<file path="src/rtl/ln_arbiter_if.sv">
// Stream bundle between the two requesters, the shared ln_float32 core and the result consumers.
// The slave modport is the arbiter's view of the bundle; the master modport is the environment's view.
interface ln_arbiter_if;
    logic        s0_tvalid;
    logic        s0_tready;
    logic [31:0] s0_tdata;
    logic        s1_tvalid;
    logic        s1_tready;
    logic [31:0] s1_tdata;
    logic        ln_a_tvalid;
    logic [31:0] ln_a_tdata;
    logic        ln_res_tvalid;
    logic [31:0] ln_res_tdata;
    logic        m0_tvalid;
    logic        m0_tready;
    logic [31:0] m0_tdata;
    logic        m1_tvalid;
    logic        m1_tready;
    logic [31:0] m1_tdata;
    logic        err;

    modport slave (
        input  s0_tvalid, s0_tdata, output s0_tready,
        input  s1_tvalid, s1_tdata, output s1_tready,
        output ln_a_tvalid, ln_a_tdata,
        input  ln_res_tvalid, ln_res_tdata,
        output m0_tvalid, m0_tdata, input m0_tready,
        output m1_tvalid, m1_tdata, input m1_tready,
        output err
    );

    modport master (
        output s0_tvalid, s0_tdata, input s0_tready,
        output s1_tvalid, s1_tdata, input s1_tready,
        input  ln_a_tvalid, ln_a_tdata,
        output ln_res_tvalid, ln_res_tdata,
        input  m0_tvalid, m0_tdata, output m0_tready,
        input  m1_tvalid, m1_tdata, output m1_tready,
        input  err
    );
endinterface

</file>
<file path="src/rtl/ln_arbiter.sv">
// Round-robin, credit-limited sharing of one ln_float32 core between two requesters with in-order return.
// Define LN_ARBITER_ERRCHK_EN to build the sticky protocol error checker; otherwise err is tied low.
module ln_arbiter #(
    parameter int unsigned DEPTH = 16,
    parameter int unsigned TAGW  = 1
) (
    input logic         aclk,
    input logic         aresetn,
    ln_arbiter_if.slave bus
);
    localparam int unsigned PW   = $clog2(DEPTH);
    localparam int unsigned PTRW = PW + 1;
    localparam int unsigned CW   = PW + 1;
    localparam int unsigned DW   = 32;
    localparam int unsigned EW   = TAGW + DW;

    logic [CW-1:0]   credit_q, credit_d;
    logic            rr_q, rr_d;
    logic            run_q;
    logic            ln_a_tvalid_q, ln_a_tvalid_d;
    logic [DW-1:0]   ln_a_tdata_q, ln_a_tdata_d;
    logic [PTRW-1:0] tag_wr_q, tag_wr_d, tag_rd_q, tag_rd_d;
    logic [PTRW-1:0] res_wr_q, res_wr_d, res_rd_q, res_rd_d;
    logic [TAGW-1:0] tag_mem_q [DEPTH];
    logic [EW-1:0]   res_mem_q [DEPTH];

    logic            issue_ok, gnt, s0_rdy, s1_rdy, issue;
    logic [DW-1:0]   issue_data;
    logic            tag_empty, res_empty, tag_pop, res_push, res_pop;
    logic [TAGW-1:0] tag_head;
    logic [EW-1:0]   res_head;
    logic            m0_vld, m1_vld;

`ifdef LN_ARBITER_ERRCHK_EN
    logic err_q, err_d;
`endif

    // Arbitration, FIFO bookkeeping and credit accounting
    always_comb begin
        issue_ok   = run_q && (credit_q != '0);
        gnt        = (bus.s0_tvalid && bus.s1_tvalid) ? rr_q : bus.s1_tvalid;
        s0_rdy     = issue_ok && bus.s0_tvalid && !gnt;
        s1_rdy     = issue_ok && bus.s1_tvalid && gnt;
        issue      = s0_rdy || s1_rdy;
        issue_data = gnt ? bus.s1_tdata : bus.s0_tdata;

        tag_empty  = (tag_wr_q == tag_rd_q);
        res_empty  = (res_wr_q == res_rd_q);
        tag_head   = tag_mem_q[tag_rd_q[PW-1:0]];
        res_head   = res_mem_q[res_rd_q[PW-1:0]];
        m0_vld     = !res_empty && (res_head[EW-1 -: TAGW] == '0);
        m1_vld     = !res_empty && (res_head[EW-1 -: TAGW] != '0);
        res_pop    = (m0_vld && bus.m0_tready) || (m1_vld && bus.m1_tready);

`ifdef LN_ARBITER_ERRCHK_EN
        err_d      = err_q;
        // A result with no outstanding tag is dropped rather than mis-routed
        tag_pop    = bus.ln_res_tvalid && !tag_empty;
        if (bus.ln_res_tvalid && tag_empty) begin
            err_d = 1'b1;
        end
`else
        tag_pop    = bus.ln_res_tvalid;
`endif
        res_push   = tag_pop;

        rr_d          = issue ? !gnt : rr_q;
        ln_a_tvalid_d = issue;
        ln_a_tdata_d  = issue ? issue_data : ln_a_tdata_q;

        tag_wr_d = issue    ? tag_wr_q + PTRW'(1) : tag_wr_q;
        tag_rd_d = tag_pop  ? tag_rd_q + PTRW'(1) : tag_rd_q;
        res_wr_d = res_push ? res_wr_q + PTRW'(1) : res_wr_q;
        res_rd_d = res_pop  ? res_rd_q + PTRW'(1) : res_rd_q;

        credit_d = credit_q;
        if (issue && !res_pop) begin
            credit_d = credit_q - CW'(1);
        end else if (!issue && res_pop) begin
            credit_d = credit_q + CW'(1);
`ifdef LN_ARBITER_ERRCHK_EN
            if (credit_q == CW'(DEPTH)) begin
                credit_d = credit_q;
                err_d    = 1'b1;
            end
`endif
        end
    end

    // Control state; run_q keeps the requesters stalled while reset is applied
    always_ff @(posedge aclk or negedge aresetn) begin
        if (!aresetn) begin
            credit_q      <= CW'(DEPTH);
            rr_q          <= 1'b0;
            run_q         <= 1'b0;
            ln_a_tvalid_q <= 1'b0;
            ln_a_tdata_q  <= '0;
            tag_wr_q      <= '0;
            tag_rd_q      <= '0;
            res_wr_q      <= '0;
            res_rd_q      <= '0;
        end else begin
            credit_q      <= credit_d;
            rr_q          <= rr_d;
            run_q         <= 1'b1;
            ln_a_tvalid_q <= ln_a_tvalid_d;
            ln_a_tdata_q  <= ln_a_tdata_d;
            tag_wr_q      <= tag_wr_d;
            tag_rd_q      <= tag_rd_d;
            res_wr_q      <= res_wr_d;
            res_rd_q      <= res_rd_d;
        end
    end

    // FIFO storage; contents are meaningless until the pointers say otherwise
    always_ff @(posedge aclk) begin
        if (issue) begin
            tag_mem_q[tag_wr_q[PW-1:0]] <= TAGW'(gnt);
        end
        if (res_push) begin
            res_mem_q[res_wr_q[PW-1:0]] <= {tag_head, bus.ln_res_tdata};
        end
    end

`ifdef LN_ARBITER_ERRCHK_EN
    always_ff @(posedge aclk or negedge aresetn) begin
        if (!aresetn) begin
            err_q <= 1'b0;
        end else begin
            err_q <= err_d;
        end
    end
    assign bus.err = err_q;
`else
    assign bus.err = 1'b0;
`endif

    assign bus.s0_tready   = s0_rdy;
    assign bus.s1_tready   = s1_rdy;
    assign bus.ln_a_tvalid = ln_a_tvalid_q;
    assign bus.ln_a_tdata  = ln_a_tdata_q;
    assign bus.m0_tvalid   = m0_vld;
    assign bus.m1_tvalid   = m1_vld;
    // Idle outputs read as zero so the reset value holds without clearing storage
    assign bus.m0_tdata    = m0_vld ? res_head[DW-1:0] : '0;
    assign bus.m1_tdata    = m1_vld ? res_head[DW-1:0] : '0;
endmodule

</file>
<file path="src/flat_wrapper.sv">
// flat-port wrapper written by rule: the top's interface ports become plain ports
module ln_arbiter_flat 
#(
    parameter int unsigned DEPTH = 16,
    parameter int unsigned TAGW  = 1
)
  (aclk, aresetn, bus_s0_tvalid, bus_s0_tdata, bus_s0_tready, bus_s1_tvalid, bus_s1_tdata, bus_s1_tready, bus_ln_a_tvalid, bus_ln_a_tdata, bus_ln_res_tvalid, bus_ln_res_tdata, bus_m0_tvalid, bus_m0_tdata, bus_m0_tready, bus_m1_tvalid, bus_m1_tdata, bus_m1_tready, bus_err);
  ln_arbiter_if bus_i ();
  input logic aclk;
  input logic aresetn;
  input wire logic [$bits(bus_i.s0_tvalid)-1:0] bus_s0_tvalid;
  input wire logic [$bits(bus_i.s0_tdata)-1:0] bus_s0_tdata;
  output wire logic [$bits(bus_i.s0_tready)-1:0] bus_s0_tready;
  input wire logic [$bits(bus_i.s1_tvalid)-1:0] bus_s1_tvalid;
  input wire logic [$bits(bus_i.s1_tdata)-1:0] bus_s1_tdata;
  output wire logic [$bits(bus_i.s1_tready)-1:0] bus_s1_tready;
  output wire logic [$bits(bus_i.ln_a_tvalid)-1:0] bus_ln_a_tvalid;
  output wire logic [$bits(bus_i.ln_a_tdata)-1:0] bus_ln_a_tdata;
  input wire logic [$bits(bus_i.ln_res_tvalid)-1:0] bus_ln_res_tvalid;
  input wire logic [$bits(bus_i.ln_res_tdata)-1:0] bus_ln_res_tdata;
  output wire logic [$bits(bus_i.m0_tvalid)-1:0] bus_m0_tvalid;
  output wire logic [$bits(bus_i.m0_tdata)-1:0] bus_m0_tdata;
  input wire logic [$bits(bus_i.m0_tready)-1:0] bus_m0_tready;
  output wire logic [$bits(bus_i.m1_tvalid)-1:0] bus_m1_tvalid;
  output wire logic [$bits(bus_i.m1_tdata)-1:0] bus_m1_tdata;
  input wire logic [$bits(bus_i.m1_tready)-1:0] bus_m1_tready;
  output wire logic [$bits(bus_i.err)-1:0] bus_err;
  assign bus_i.s0_tvalid = bus_s0_tvalid;
  assign bus_i.s0_tdata = bus_s0_tdata;
  assign bus_s0_tready = bus_i.s0_tready;
  assign bus_i.s1_tvalid = bus_s1_tvalid;
  assign bus_i.s1_tdata = bus_s1_tdata;
  assign bus_s1_tready = bus_i.s1_tready;
  assign bus_ln_a_tvalid = bus_i.ln_a_tvalid;
  assign bus_ln_a_tdata = bus_i.ln_a_tdata;
  assign bus_i.ln_res_tvalid = bus_ln_res_tvalid;
  assign bus_i.ln_res_tdata = bus_ln_res_tdata;
  assign bus_m0_tvalid = bus_i.m0_tvalid;
  assign bus_m0_tdata = bus_i.m0_tdata;
  assign bus_i.m0_tready = bus_m0_tready;
  assign bus_m1_tvalid = bus_i.m1_tvalid;
  assign bus_m1_tdata = bus_i.m1_tdata;
  assign bus_i.m1_tready = bus_m1_tready;
  assign bus_err = bus_i.err;
  ln_arbiter #(.DEPTH(DEPTH), .TAGW(TAGW)) u_core (.aclk(aclk), .aresetn(aresetn), .bus(bus_i));
endmodule
</file>
<file path="config.mk">
export PLATFORM = ihp-sg13g2
export DESIGN_NAME = ln_arbiter_flat
export DESIGN_NICKNAME = d
export VERILOG_FILES = /design/src/rtl/ln_arbiter_if.sv /design/src/rtl/ln_arbiter.sv /design/src/flat_wrapper.sv
export SDC_FILE = /design/constraint.sdc
export NUM_CORES = 1
export LEC_CHECK = 0
export BUFFER_PORTS_ARGS = -buffer_cell sg13g2_buf_2
export CORE_UTILIZATION = 50
export DETAILED_ROUTE_END_ITERATION = 7
export PLACE_DENSITY = 0.7
export SLEW_MARGIN = 15
export SYNTH_ARGS = -nofsm -noshare
export SYNTH_HDL_FRONTEND = slang
export SYNTH_SLANG_ARGS = --single-unit
</file>
<file path="constraint.sdc">
create_clock -name aclk -period 3.4 [get_ports aclk]
set_input_delay 0 -clock aclk [delete_from_list [all_inputs] [get_ports aclk]]
set_output_delay 0 -clock aclk [all_outputs]
set_load 0.02 [all_outputs]
</file>
==> results by stage, run 1 <==
Yosys:
- For this run, the number of Yosys warnings is 1.
- By count the netlist is led by 602 x dfrbpq_1, 562 x mux2_1, 153 x mux4_1.
- Synthesis inferred 602 register bits.
- For this run, the register share of the synthesized area comes to 0.5735.
- The main flop type after synthesis is dfrbpq_1.
- Synthesis produced a netlist whose cell count is 1,961.
- Averaged over all synthesized cells, the footprint is 26.22 um2.
- The most common cell in the netlist is dfrbpq_1.
- By area the synthesized netlist is led by dfrbpq_1 57%, mux2_1 20%, mux4_1 11%, buf_2 1.6%, buf_1 1.6%.
- The area of the mapped netlist is roughly 0.05 mm2.
- The number of distinct standard cells referenced by the synthesized netlist is 38.
- The share of synthesized area in the top cell type comes to 0.5735.
- The cell taking the most area after synthesis is dfrbpq_1.

Timing:
- Of the available clock period, the critical path in the final layout requires 0.7610.
- For this run, the top clock speed supported by timing is between 0.3 and 0.4 GHz.
- The hold violation count in the final report is 0.
- The final worst clock skew is 10.27 ps.
- The setup TNS is 0 ps.
- The count of final setup violators is 0.
- The number of slew-limit violations in the final report is 0.
- The transition time at the pin with the least slew margin is 1010 ps.
- Setup repair after global routing left no endpoint under its margin.
- The time the worst path needs with I/O delays and setup is 2587 ps.
- Hold is met by 49.46 ps.
- The post-layout worst setup margin is 812.6 ps.
- Headroom to the max-slew limit came out at 0.5973.
- The number of max-fanout violations in the final report was 1.

Drt:
- After detailed routing, the average wire length per cell comes to 33.86 um.
- The final layout contains routed wiring with a total length of 99.34 mm.
- The detailed router finished its first iteration with 696 violations.
- The final route contains 17,641 vias.
- The Metal3 wire length is 47.23 mm.
- The number of detailed-routing iterations run before antenna repair is 5.
- Using the TritonRoute via totals, the vias-per-cell ratio works out to 6.013.
- The detail route stage leaves a number of antenna-violating nets equal to 0.
- After detailed routing, the Metal4 layer carries 1.187 mm of wire.
- In the routed design, unresolved DRC markers number 0.
- In the final routing, the length of wire on Metal2 measures ~51 mm.

Power and ir drop:
- The analysis attributes to cell leakage a power of 2.911 uW.
- The worst supply voltage drop on vdd is 6.372 mV.
- The cell area power density is 494.4 mW/mm2.

Worst setup path:
- The maximum fanout along the worst path is 8.
- The worst register-to-register path begins at u_core.res_wr_q[0]$_DFFE_PN0P_.
- The category of the critical setup timing path is register to output port.
- Data on the critical path is required at its endpoint by 3400 ps.
- The endpoint arrival time on the critical path is roughly 2600 ps.
- The depth of the worst register-to-register path is 6.
- In this run the critical register-to-register path is captured at u_core.res_mem_q[14][8]$_DFFE_PP_.
- The critical path endpoint category is an output port.
- The register-to-register setup slack is roughly 1300 ps.
- The startpoint kind of the worst setup timing path is a register.

Floorplan:
- The number of tapcells is 0.
- The placeable core area is 0.1017 mm2.
- The die covers 0.1265 mm2.
- For this configuration, the core starts out at a cell density of 0.5058.
- In this run the vertical extent of the chip is 355.7 um.
- The row count is 84.
- The die is 355.7 um wide.
- Pin placement for this block handled 205 I/O pins.

Clocking:
- The number of buffers created by CTS is 93.
- The level count of the clock H-tree is 4.
- Clock-pin slew was measured on the worst setup and hold paths at 20 ps.
- At the later pin of the worst-skew pair, clock insertion delay measures 340 ps.
- The number of buffers on the longest clock path is 3.
- The root buffer cell chosen for the clock tree is buf_16.
- The clock tree from TritonCTS is done.
- The clock net in this run drives a total of 602 sinks.

Global route:
- The total grt overflow is 0.
- For this run, the total global-route usage over all layers was measured as 0.1014.
- The number of antenna violations at the first check in global routing came to 0.
- The first global-routing pass estimated 148.6 mm of wire.
- The via count of the first global-routing pass came to 19,267.
- Entering global routing, the biggest net connects 17 pins.

Place:
- Detailed placement finished with a half-perimeter wire length of 71.28 mm.
- The final estimated routing congestion in global placement is 0.5132.
- OpenSTA, run right after detailed placement, puts the worst setup slack at between 1000 and 1500 ps.
- The number of input and output port buffers inserted is roughly 200.

Final layout:
- The count of fill cells added during filler insertion is 4,603.
- The number of antenna diodes in the final layout is 0.
- In the final layout, the share of cells above drive strength 1 is 0.1115.
- At the end of the flow, the number of nets in the layout was about 3,000.
- Summing all multi-input logic gate instances after layout gives 0.01980 mm2.
- The register area is 0.02949 mm2.
- From synthesis to final layout, the design area changed by 22.72%.
- For this run, the share of the core covered by cells in the final layout is 0.6207.

Status:
- The flow ran to the end, but the final reports show violations.
- The final reports fail on max-fanout violations.

Worst hold path:
- The worst hold path begins at bus_ln_res_tdata[28].
- The worst hold path terminates at u_core.res_mem_q[15][28]$_DFFE_PP_.
- The worst hold path was traced through 3 stages.
- The class of the worst hold path is input pin to register.

Job:
- Max-cap violations in this run came to 0.
[layout by cell type (no fill, tap or decap)]
master / synthesis / layout
xnor2_1: 10 / 10
tielo: 1 / 1
nand3_1: 9 / 9
a21oi_1: 56 / 56
or4_1: 2 / 2
dfrbpq_1: 602 / 602
mux2_1: 562 / 562
o21ai_1: 52 / 52
mux4_1: 153 / 153
nor4_2: 1 / 1
xor2_1: 14 / 14
or2_1: 2 / 2
nand2b_1: 5 / 5
a21oi_2: 1 / 1
inv_2: 1 / 1
buf_2: 91 / 217
buf_16: 2 / 98
or3_1: 1 / 1
nor3_1: 8 / 8
nand2_2: 1 / 1
nand3b_1: 2 / 2
nor2b_1: 68 / 68
a22oi_1: 2 / 2
and2_1: 51 / 51
a221oi_1: 5 / 5
nor4_1: 2 / 2
nor2_2: 2 / 2
buf_1: 112 / 239
inv_1: 10 / 10
inv_4: 1 / 1
tiehi: 1 / 545
nand2_1: 74 / 74
and3_1: 2 / 2
nand4_1: 8 / 8
nor3_2: 5 / 5
nor2_1: 22 / 22
dlygate4sd3_1: 0 / 100
[layer usage]
metal / track usage / share of wire / up-vias
Metal5: 0 / 0.000081 / -
Metal4: 0.0006682 / 0.012 / 2
Metal3: 0.1741 / 0.48 / 207
Metal2: 0.2358 / 0.51 / 8344
Metal1: - / - / 9088
[worst max-delay path, stage by stage, from the launching register on]
cell	delay [ps]
dfrbpq_1	250
buf_1	340
buf_1	370
buf_1	390
mux4_1	250
and2_1	90
a21oi_1	30
o21ai_1	240
nor2b_1	160
buf_2	130
[state kept, by name, summed over array words and instances (netlist names), 4 cells and up]
| name | count |
|---|---|
| u_core.credit_q | 5 |
| u_core.bus.ln_a_tdata | 32 |
| u_core.res_mem_q | 528 |
| u_core.res_wr_q | 5 |
| u_core.tag_wr_q | 4 |
| u_core.res_rd_q | 5 |
| u_core.tag_rd_q | 4 |
| u_core.tag_mem_q | 16 |
[worst max-delay path by stage]
| stage | start | endpoint | slack (ps) | cells past startpoint |
|---|---|---|---|---|
| 2_1_floorplan | u_core.res_rd_q[2]$_DFFE_PN0P_ | u_core.credit_q[1]$_DFFE_PN0P_ | 2000 | 10 |
| 3_3_place_gp | u_core.res_rd_q[0]$_DFFE_PN0P_ | bus_m1_tdata[17] | 1170 | 8 |
| 3_5_place_dp | u_core.res_rd_q[0]$_DFFE_PN0P_ | bus_m1_tdata[17] | 1150 | 8 |
| 4_1_cts | u_core.res_rd_q[0]$_DFFE_PN0P_ | bus_m1_tdata[17] | 740 | 8 |
| 5_1_grt | u_core.res_rd_q[0]$_DFFE_PN0P_ | bus_m1_tdata[17] | 580 | 8 |
| 6_report | u_core.res_rd_q[0]$_DFFE_PN0P_ | bus_m1_tdata[7] | 810 | 9 |
[report_power, final]
group | switching (uW) | total [uW] | internal (uW)
Sequential | 1230 | 15400 | 14100
Clock | 2110 | 6300 | 4180
Combinational | 4080 | 9540 | 5460
[kinds of logic (layout without fill, tap and decap cells)]
| family | count (synthesis) | count (layout) | share of synthesized area |
|---|---|---|---|
| xor gates and xnor gates | 24 | 24 | 0.006775 |
| and+or+nand+nor | 265 | 265 | 0.04534 |
| muxes | 715 | 715 | 0.3117 |
| buffers and inverters | 237 | 666 | 0.04121 |
| other | 2 | 546 | 0.0002823 |
| DFF | 602 | 602 | 0.5735 |
| AOI/OAI and AO/OA | 116 | 116 | 0.02117 |
[metrics by stage]
stage                     power, uW  instances  area (um2)
after floorplan               22270       2505       55370
after global placement        24630       2736       57020
after detailed placement      24870       2736       57020
after CTS                     31350       2934       63100
after global routing          32480       2934       63100
final                         31200       2934       63100
[layout make-up]
class                      count  area share
clock buffer                  98     0.07044
inverter                      12    0.001150
timing repair buffer         556     0.08456
tie                          546     0.06280
multi-input combinational   1120      0.3137
sequential                   602      0.4674
[repair_timing]
item	in CTS	in global routing
setup buffers	0	0
endpoints found under the setup margin	0	0
hold buffers	100	0
endpoints found under the hold margin	224	0
resized for setup	0	0
Power figures use the tool's default switching activity.
==> inputs of run 2 (changes only) <==
--- a/config.mk
+++ b/config.mk
@@ -5,6 +5,7 @@
 export SDC_FILE = /design/constraint.sdc
 export NUM_CORES = 1
 export LEC_CHECK = 0
+export ABC_AREA = 1
 export BUFFER_PORTS_ARGS = -buffer_cell sg13g2_buf_2
 export CORE_UTILIZATION = 50
 export DETAILED_ROUTE_END_ITERATION = 7
==> constraint.sdc (replaced) <==
create_clock -name aclk -period 2.56 [get_ports aclk]
set_input_delay 0 -clock aclk [delete_from_list [all_inputs] [get_ports aclk]]
set_output_delay 0 -clock aclk [all_outputs]
set_load 0.02 [all_outputs]
==> run 2 against run 1 <==
Compared with the run above: the flow still finishes with violations (max-fanout violations); largest cell class unchanged; first-iteration DRC count is 84% higher; final cell count grew 45%; combinational power is 27% higher; synthesized cell count increased by 62%; sequential share of layout area fell by 0.73 points; critical path type unchanged; sequential power grew 31%; via count increased by 41%; register-to-register slack got worse by 890 ps; clock skew down 2.6 ps; clock-buffer cell count unchanged; flip-flop and latch count stayed put; critical path depth increased by 3.
==> results by stage, run 2 <==
Worst setup path:
- The maximum fanout along the worst path is 8.
- The worst setup path is captured at an output port.
- The critical path data required time is 2560 ps.
- The category of the critical setup timing path is register to output port.
- STA classifies the critical path startpoint as a register.
- The endpoint arrival time on the critical path is 2340 ps.

Power and ir drop:
- The internal power of the cells totals between 20,000 and 30,000 uW.
- The sequential group share of total power is 0.497.
- The net switching share of the total power is 0.2939.
- In this run the power spent charging and discharging nets is 11,970 uW.
- Of the total power, combinational logic draws 0.297.
- The clock share of power is 0.206.
- The worst supply voltage drop on vdd is ~21 mV.
- The cell area power density is 635.4 mW/mm2.
- The cell leakage power is between 2 and 3 uW.

Status:
- The checks that failed: max-fanout violations.
- The flow ran to the end, but the final reports show violations.

Drt:
- The number of detailed-routing iterations run before antenna repair is 5.
- For this block, the initial DRC count from the detailed router was 1,280.
- Dividing the detail-routed wire length by the instance count gives 27.77 um.
- The via count is 24,934.
- Once detail routing completed, the nets flagged for antenna violations numbered 0.
- Using the TritonRoute via totals, the vias-per-cell ratio works out to 5.877.
- The aggregate routed wire length is 117.8 mm.
- In the routed design, unresolved DRC markers number 0.

Floorplan:
- In this run the standard cell core region covers approximately 0.10 mm2.
- For this floorplan the total number of well-tap instances is 0.
- The die covers 0.1264 mm2.
- For this configuration, the core starts out at a cell density of 0.5054.
- The vertical extent of the die is around 360 um.
- The die width is around 360 um.
- The count of boundary I/O pins is 205.
- The row count is 84.

Final layout:
- The net count reported at finish is 4,343.
- The share of final-layout standard cells stronger than drive strength 1 is 0.08579.
- 0 antenna diodes ended up in the layout.
- Leaving out fill and tap cells, the most frequent cell in the layout is dfrbpq_1.
- The area growth from synthesis to layout is 24.75%.
- The number of flip-flops in the largest register is 528.
- The library cells used most frequently in the layout, excluding fill and tap cells, are 602 x dfrbpq_1, 545 x tiehi, 542 x a21oi_1.

Timing:
- The number of max-fanout violations in the final report is 1.
- The post-layout worst setup margin is 215.9 ps.
- The clock period could shrink to 2344 ps.
- The worst pin sits at a relative slew slack of 0.6778.
- Setup violations remaining at the end of the flow were counted as 0.
- The number of slew-limit violations in the final report was 0.
- For the pin with the worst max-slew slack, the measured transition is 807.9 ps.
- For the final database, setup skew stands at 7.693 ps.
- Setup total negative slack on the finished layout was measured at 0 ps.
- The timing-limited maximum frequency is ~0.43 GHz.
- Setup repair after global routing left no endpoint under its margin.
- The hold violation count in the final report came to 0.
- The share of the clock period used by the worst path after layout is 0.9157.

Job:
- The count of max-cap constraint violations is 0.

Yosys:
- The area of the mapped netlist is slightly above 0.05 mm2.
- Each instance of the synthesized netlist takes up on average 16.19 um2.
- The cell taking the most area after synthesis is dfrbpq_1.
- The most used flip-flop cell after synthesis is dfrbpq_1.
- The number of distinct standard cells referenced by the synthesized netlist is 30.
- In the synthesized netlist, the cells that appear most often are 602 x dfrbpq_1, 542 x a21oi_1, 462 x nor2_1.
- After synthesis the netlist holds a flip-flop and latch count of around 600.
- The proportion of netlist area held by the largest area contributor is 0.5740.
- Yosys attributes the largest share of cell area to dfrbpq_1 57%, a21oi_1 9.6%, nor2_1 6.5%, o21ai_1 5.3%, nand2_1 4.0%.
- The synthesized instance count is around 3,200.
- The share of the Yosys chip area taken by registers is 0.5740.
- For this run, the number of Yosys warnings is 1.
- The most common cell in the synthesized netlist is dfrbpq_1.

Clocking:
- The clock sink count is about 600.
- TritonCTS built the clock tree.
- The longest clock path from root to sink contains 3 buffers.
- In this run the clock root is driven by a buf_16.
- The H-tree generated during clock tree synthesis spans 4 levels.
- The clock latency reported for the late side of the worst-skew pair is between 300 and 400 ps.
- In this run, CTS created clock tree buffers numbering 93.
- The clock slew seen by the registers of the worst setup and hold paths is roughly 20 ps.

Global route:
- The aggregate global-route resource usage is 0.1201.
- The via count of the first global-routing pass is between 20,000 and 30,000.
- The total grt overflow is 0.
- The number of antenna violations at the first check in global routing is 0.
- The largest net degree at the start of global routing is 17.
- The first-pass GRT wire length is 178.5 mm.

Place:
- The worst slack at placement is 426.3 ps.
- The congestion estimate from routability-driven global placement came to between 0.5 and 0.6.
- The half-perimeter wire length after detailed placement is 89.73 mm.
- The number of input and output port buffers inserted is 203.

Worst hold path:
- The class of the worst hold path is input pin to register.
-- run 2: power groups by stage --
stage          clock [uW]  sequential (uW)  combinational [uW]
2_1_floorplan           0            19800                7900
3_3_place_gp            0            20200               11500
3_5_place_dp            0            20300               11800
4_1_cts              8430            20200               12000
5_1_grt              8780            20500               13400
6_report             8410            20200               12100
-- run 2: kinds of logic (layout without fill, tap and decap cells) --
kind of cell / count (synthesis) / after routing / share of synthesized area
and+or+nand+nor: 1213 / 1213 / 0.1887
AOI/OAI and AO/OA: 934 / 934 / 0.1713
DFF: 602 / 602 / 0.5740
buffers and inverters: 393 / 918 / 0.05664
xor gates and xnor gates: 21 / 21 / 0.005933
muxes: 9 / 9 / 0.003178
other: 2 / 546 / 0.0002825
-- run 2: critical path: stages (launching register included) --
cell	delay, ps
dfrbpq_1	240
buf_2	150
buf_1	180
buf_1	180
buf_2	160
buf_2	160
buf_1	180
o21ai_1	100
a221oi_1	160
nor2_1	70
o21ai_1	190
a21oi_1	120
buf_2	120
-- run 2: path summary, 6_finish.rpt --
path                                           startpoint                                   end  slack, ps  depth (start not counted)
min reg2reg                u_core.tag_rd_q[0]$_DFFE_PN0P_        u_core.tag_rd_q[0]$_DFFE_PN0P_        280                          1
max                        u_core.res_rd_q[0]$_DFFE_PN0P_                      bus_m0_tdata[18]        220                         12
max reg2reg                u_core.res_rd_q[0]$_DFFE_PN0P_        u_core.credit_q[4]$_DFFE_PN1P_        440                         13
max in group asynchronous                         aresetn        u_core.res_rd_q[4]$_DFFE_PN0P_       1470                          5
min                                         bus_m0_tready        u_core.res_rd_q[0]$_DFFE_PN0P_         50                          4
min in group asynchronous                         aresetn  u_core.bus.ln_a_tdata[9]$_DFFE_PN0P_        310                          2
-- run 2: layer usage --
metal | vias up | wire, um | global-route usage
Metal1 | 12723 | - | -
Metal4 | 6 | 3569 | 0.0009689
Metal3 | 622 | 54220 | 0.1989
Metal2 | 11583 | 60000 | 0.2887
Metal5 | - | 48 | 0
-- run 2: cell type report --
class / instances / area (um2)
Inverter: 104 / 582.4
Sequential cell: 602 / 29490
Tie cell: 546 / 3963
Multi-Input combinational cell: 2177 / 18970
Fill cell: 5100 / 37560
Timing Repair Buffer: 716 / 6650
Clock buffer: 98 / 4445
-- run 2: metrics by stage --
stage	power [uW]	area [um2]	hold WS (ps)	utilization	std cells
after floorplan	27670	55330	97.01	-	3718
after global placement	31740	57990	175.6	0.5705	4043
after detailed placement	32080	57990	182.2	0.5705	4043
after CTS	40650	64050	22.11	0.6301	4240
after global routing	42730	64100	32.52	0.6305	4243
final	40730	64100	49.76	0.6305	4243
-- run 2: timing repair --
item                                    CTS  global route
resized for setup                         0            12
hold endpoints to repair                236             0
endpoints found under the setup margin    0            23
hold buffers                             99             0
setup buffers                             0             3
==> inputs of run 3 (changes only) <==
==> constraint.sdc (replaced) <==
create_clock -name aclk -period 2.56 [get_ports aclk]
set_input_delay 0 -clock aclk [delete_from_list [all_inputs] [get_ports aclk]]
set_output_delay 0 -clock aclk [all_outputs]
set_load 0.05 [all_outputs]
==> run 3 against run 2 <==
Compared with the run above: the flow still finishes with violations (max-fanout violations); clock-buffer cell count unchanged; largest power group unchanged; register-to-register slack improved by 40 ps; combinational power increased by 11%; worst setup slack got worse by 25 ps; total power increased by 3.2%.
==> results by stage, run 3 (same netlist as run 2, synthesis figures left out) <==
Floorplan:
- 205 I/O pins were placed.
- The initialized floorplan defines 84 standard-cell rows.
- The placeable core area is between 0.1 and 0.15 mm2.
- The initial utilization of the core area, before any placement, comes to 0.5054.
- The area of the die is 0.1264 mm2.
- The die width is 355.6 um.
- The vertical extent of the die is ~360 um.
- During tapcell insertion the tool placed 0 well taps.

Final layout:
- Of the cells placed in the final design, the portion with a size suffix greater than 1 is 0.08788.
- With fillers left out, the area of the finished cells amounts to around 0.064 mm2.
- The count of fill cells added during filler insertion is 5,138.
- Compared with the post-synthesis result, the final layout area differs by 24.59%.
- The final cell count without fillers is 4,233.
- The library cells used most frequently in the layout, excluding fill and tap cells, are 601 x dfrbpq_1, 545 x tiehi, 542 x a21oi_1.
- Once layout is complete, the utilization of the core stands at 0.6297.
- The most common library cell in the layout ignoring fill and taps is dfrbpq_1.
- The number of antenna diodes in the final layout is 0.
- The register with the most flip-flops in the layout has 528 of them.
- At the end of the flow, the number of nets in the layout was 4,333.

Worst setup path:
- The startpoint kind of the worst setup timing path is a register.
- The origin of the critical flop-to-flop path is u_core.res_rd_q[2]$_DFFE_PN0P_.
- The largest single stage delay on the critical path is ~310 ps.
- Counting cells, the worst reg-to-reg path comes to 13.
- For the worst setup path, the data required time is 2560 ps.
- In this run the worst path has a maximum fanout of 8.
- In this run the register-to-register setup slack is 480 ps.
- The cell type of the slowest stage on the worst timing path is dfrbpq_1.
- The endpoint arrival time on the critical path is 2370 ps.
- In this run the worst setup path terminates at bus_m1_tdata[18].
- The critical path goes through inv_4 -> nor2_2 -> buf_1 -> buf_1 -> buf_1 -> a221oi_1 -> o21ai_1 -> nand3_1 -> a21oi_1 -> buf_2.
- Broken down by cell family, the worst path's largest delay share belongs to buffers and inverters.
- The number of logic stages on the critical path including buffering is 10.
- The cell repeated most along the worst path is buf_1.
- The critical path endpoint category is an output port.
- The endpoint of the lowest-slack register-to-register path is u_core.credit_q[4]$_DFFE_PN1P_.
- In this run the worst setup path begins at u_core.res_rd_q[1]$_DFFE_PN0P_.
- The critical path contains buffers and inverters numbering 5 combined.
- The category of the critical setup timing path is register to output port.

Timing:
- The share of the clock period used by the worst path after layout is 0.9253.
- Across all setup checks in the final design, the least slack found is around 190 ps.
- The relative max-transition margin is 0.6870.
- The transition time at the pin with the least slew margin is 784.9 ps.
- For the final routed database, the setup TNS stands at 0 ps.
- The number of max-fanout violations in the final report is 1.
- Setup repair after global routing left no endpoint under its margin.
- The final worst clock skew is 7.380 ps.
- The timing-limited maximum frequency is 0.4222 GHz.
- Setup violations remaining at the end of the flow were counted as 0.
- For the finished layout, the period the worst path requires is ~2400 ps.
- The number of slew-limit violations in the final report came to 0.
- The hold violation count in the final report is 0.

Drt:
- The aggregate routed wire length is ~120 mm.
- The number of detailed-routing iterations run before antenna repair is 5.
- The mean routed wirelength per cell is 27.81 um.
- In the final routing, the length of wire on Metal2 measures 59.51 mm.
- After detailed routing, the number of vias per cell comes to 5.871.
- The via count is 24,850.
- After detailed routing, the number of remaining DRC violations is 0.
- Summed over all nets, wire length on Metal3 after detailed routing comes to 54.22 mm.
- The routed design uses roughly 4 mm of Metal4 wire.
- The number of DRC violations after detailed-routing iteration 0 is 1,361.
- In this run the remaining antenna-violating nets after routing total 0.

Clocking:
- The clock sink count is 602.
- The clock tree from TritonCTS is done.
- The clock latency reported for the late side of the worst-skew pair is 340 ps.
- The tree is rooted in a buf_16.
- Clock-pin slew was measured on the worst setup and hold paths at 20 ps.
- The number of buffers on the longest clock path is 3.
- The number of buffers created by CTS is 93.
- The clock tree synthesis step divided the H-tree into 4 levels.

Power and ir drop:
- The worst supply voltage drop on vdd is 12.49 mV.
- The sequential group share of total power is 0.481.
- Of the total power, the clock network draws 0.200.
- Of the total power, the share spent switching nets is 0.3144.
- The cell leakage power is 2.754 uW.
- For this design the total switching power over the nets is 13,210 uW.
- The internal power of the cells totals 28,810 uW.
- The cell area power density is 656.5 mW/mm2.
- The share of total power in combinational logic is 0.319.

Place:
- The half-perimeter wire length after detailed placement is 88.28 mm.
- The number of placed instances, taps included, is 4,030.
- The final estimated routing congestion in global placement is 0.5424.
- In this run the cell area measured after placement is 0.05782 mm2.
- The worst slack at placement is 373.0 ps.
- Port buffering added 203 buffers.

Global route:
- The via count of the first global-routing pass is 24,852.
- The number of antenna violations at the first check in global routing is 0.
- The first-pass GRT wire length is 178.3 mm.
- Entering global routing, the biggest net connects 17 pins.
- The total overflow left after global routing is 0.
- The aggregate global-route resource usage is 0.1201.

Worst hold path:
- The worst hold path belongs to the class input pin to register.

Status:
- The final reports fail on max-fanout violations.
- The flow ran to the end, but the final reports show violations.

Job:
- The count of max-cap constraint violations is 0.
[run 3: final cells by class]
class	instances	area, um2	share of cell area
Inverter	104	582.4	0.009098
Tie cell	546	3963	0.06190
Clock buffer	98	4445	0.06944
Multi-Input combinational cell	2177	18980	0.2965
Timing Repair Buffer	706	6548	0.1023
Sequential cell	602	29490	0.4607
[run 3: worst min path at each step]
stage / startpoint / end / slack [ps] / cells after the start
floorplan: aresetn / u_core.bus.ln_a_tdata[0]$_DFFE_PN0P_ / 100 / 0
global placement: bus_ln_res_tdata[24] / u_core.res_mem_q[4][24]$_DFFE_PP_ / 170 / 3
detailed placement: bus_ln_res_tdata[31] / u_core.res_mem_q[4][31]$_DFFE_PP_ / 180 / 3
CTS: bus_ln_res_tdata[7] / u_core.res_mem_q[12][7]$_DFFE_PP_ / 2 / 4
global route: bus_ln_res_tdata[7] / u_core.res_mem_q[12][7]$_DFFE_PP_ / 10 / 4
finish: bus_ln_res_tdata[7] / u_core.res_mem_q[12][7]$_DFFE_PP_ / 50 / 4
[run 3: per-layer routing]
layer / vias to the layer above / track usage / part of all wire
Metal2: 11514 / 0.2885 / 0.51
Metal5: - / 0 / 0
Metal4: 0 / 0.001270 / 0.034
Metal3: 636 / 0.1985 / 0.46
Metal1: 12700 / - / -
[run 3: tightest hold or removal path: cells and delay by family]
| kind | cells | cell delay, ps |
|---|---|---|
| compound gates | 1 | 90 |
| buf+inv | 3 | 240 |
[run 3: what timing repair did]
item,4_1_cts,5_1_grt
endpoints found under the setup margin,2,47
setup buffers,0,4
endpoints found under the hold margin,223,0
hold buffers,101,0
pin swaps,0,3
gates resized for setup,1,19
[run 3: power by group through the flow]
stage	clock, uW	combinational [uW]	sequential (uW)
2_1_floorplan	0	9050	19900
3_3_place_gp	0	12700	20200
3_5_place_dp	0	13000	20300
4_1_cts	8430	13200	20200
5_1_grt	8770	14700	20500
6_report	8410	13400	20200
[run 3: through the flow]
| stage | hold WS, ps | total power, uW |
|---|---|---|
| 2_1_floorplan | 97.01 | 28950 |
| 3_3_place_gp | 172.5 | 32960 |
| 3_5_place_dp | 175.4 | 33290 |
| 4_1_cts | 2.165 | 41880 |
| 5_1_grt | 11.14 | 44010 |
| 6_report | 48.37 | 42020 |
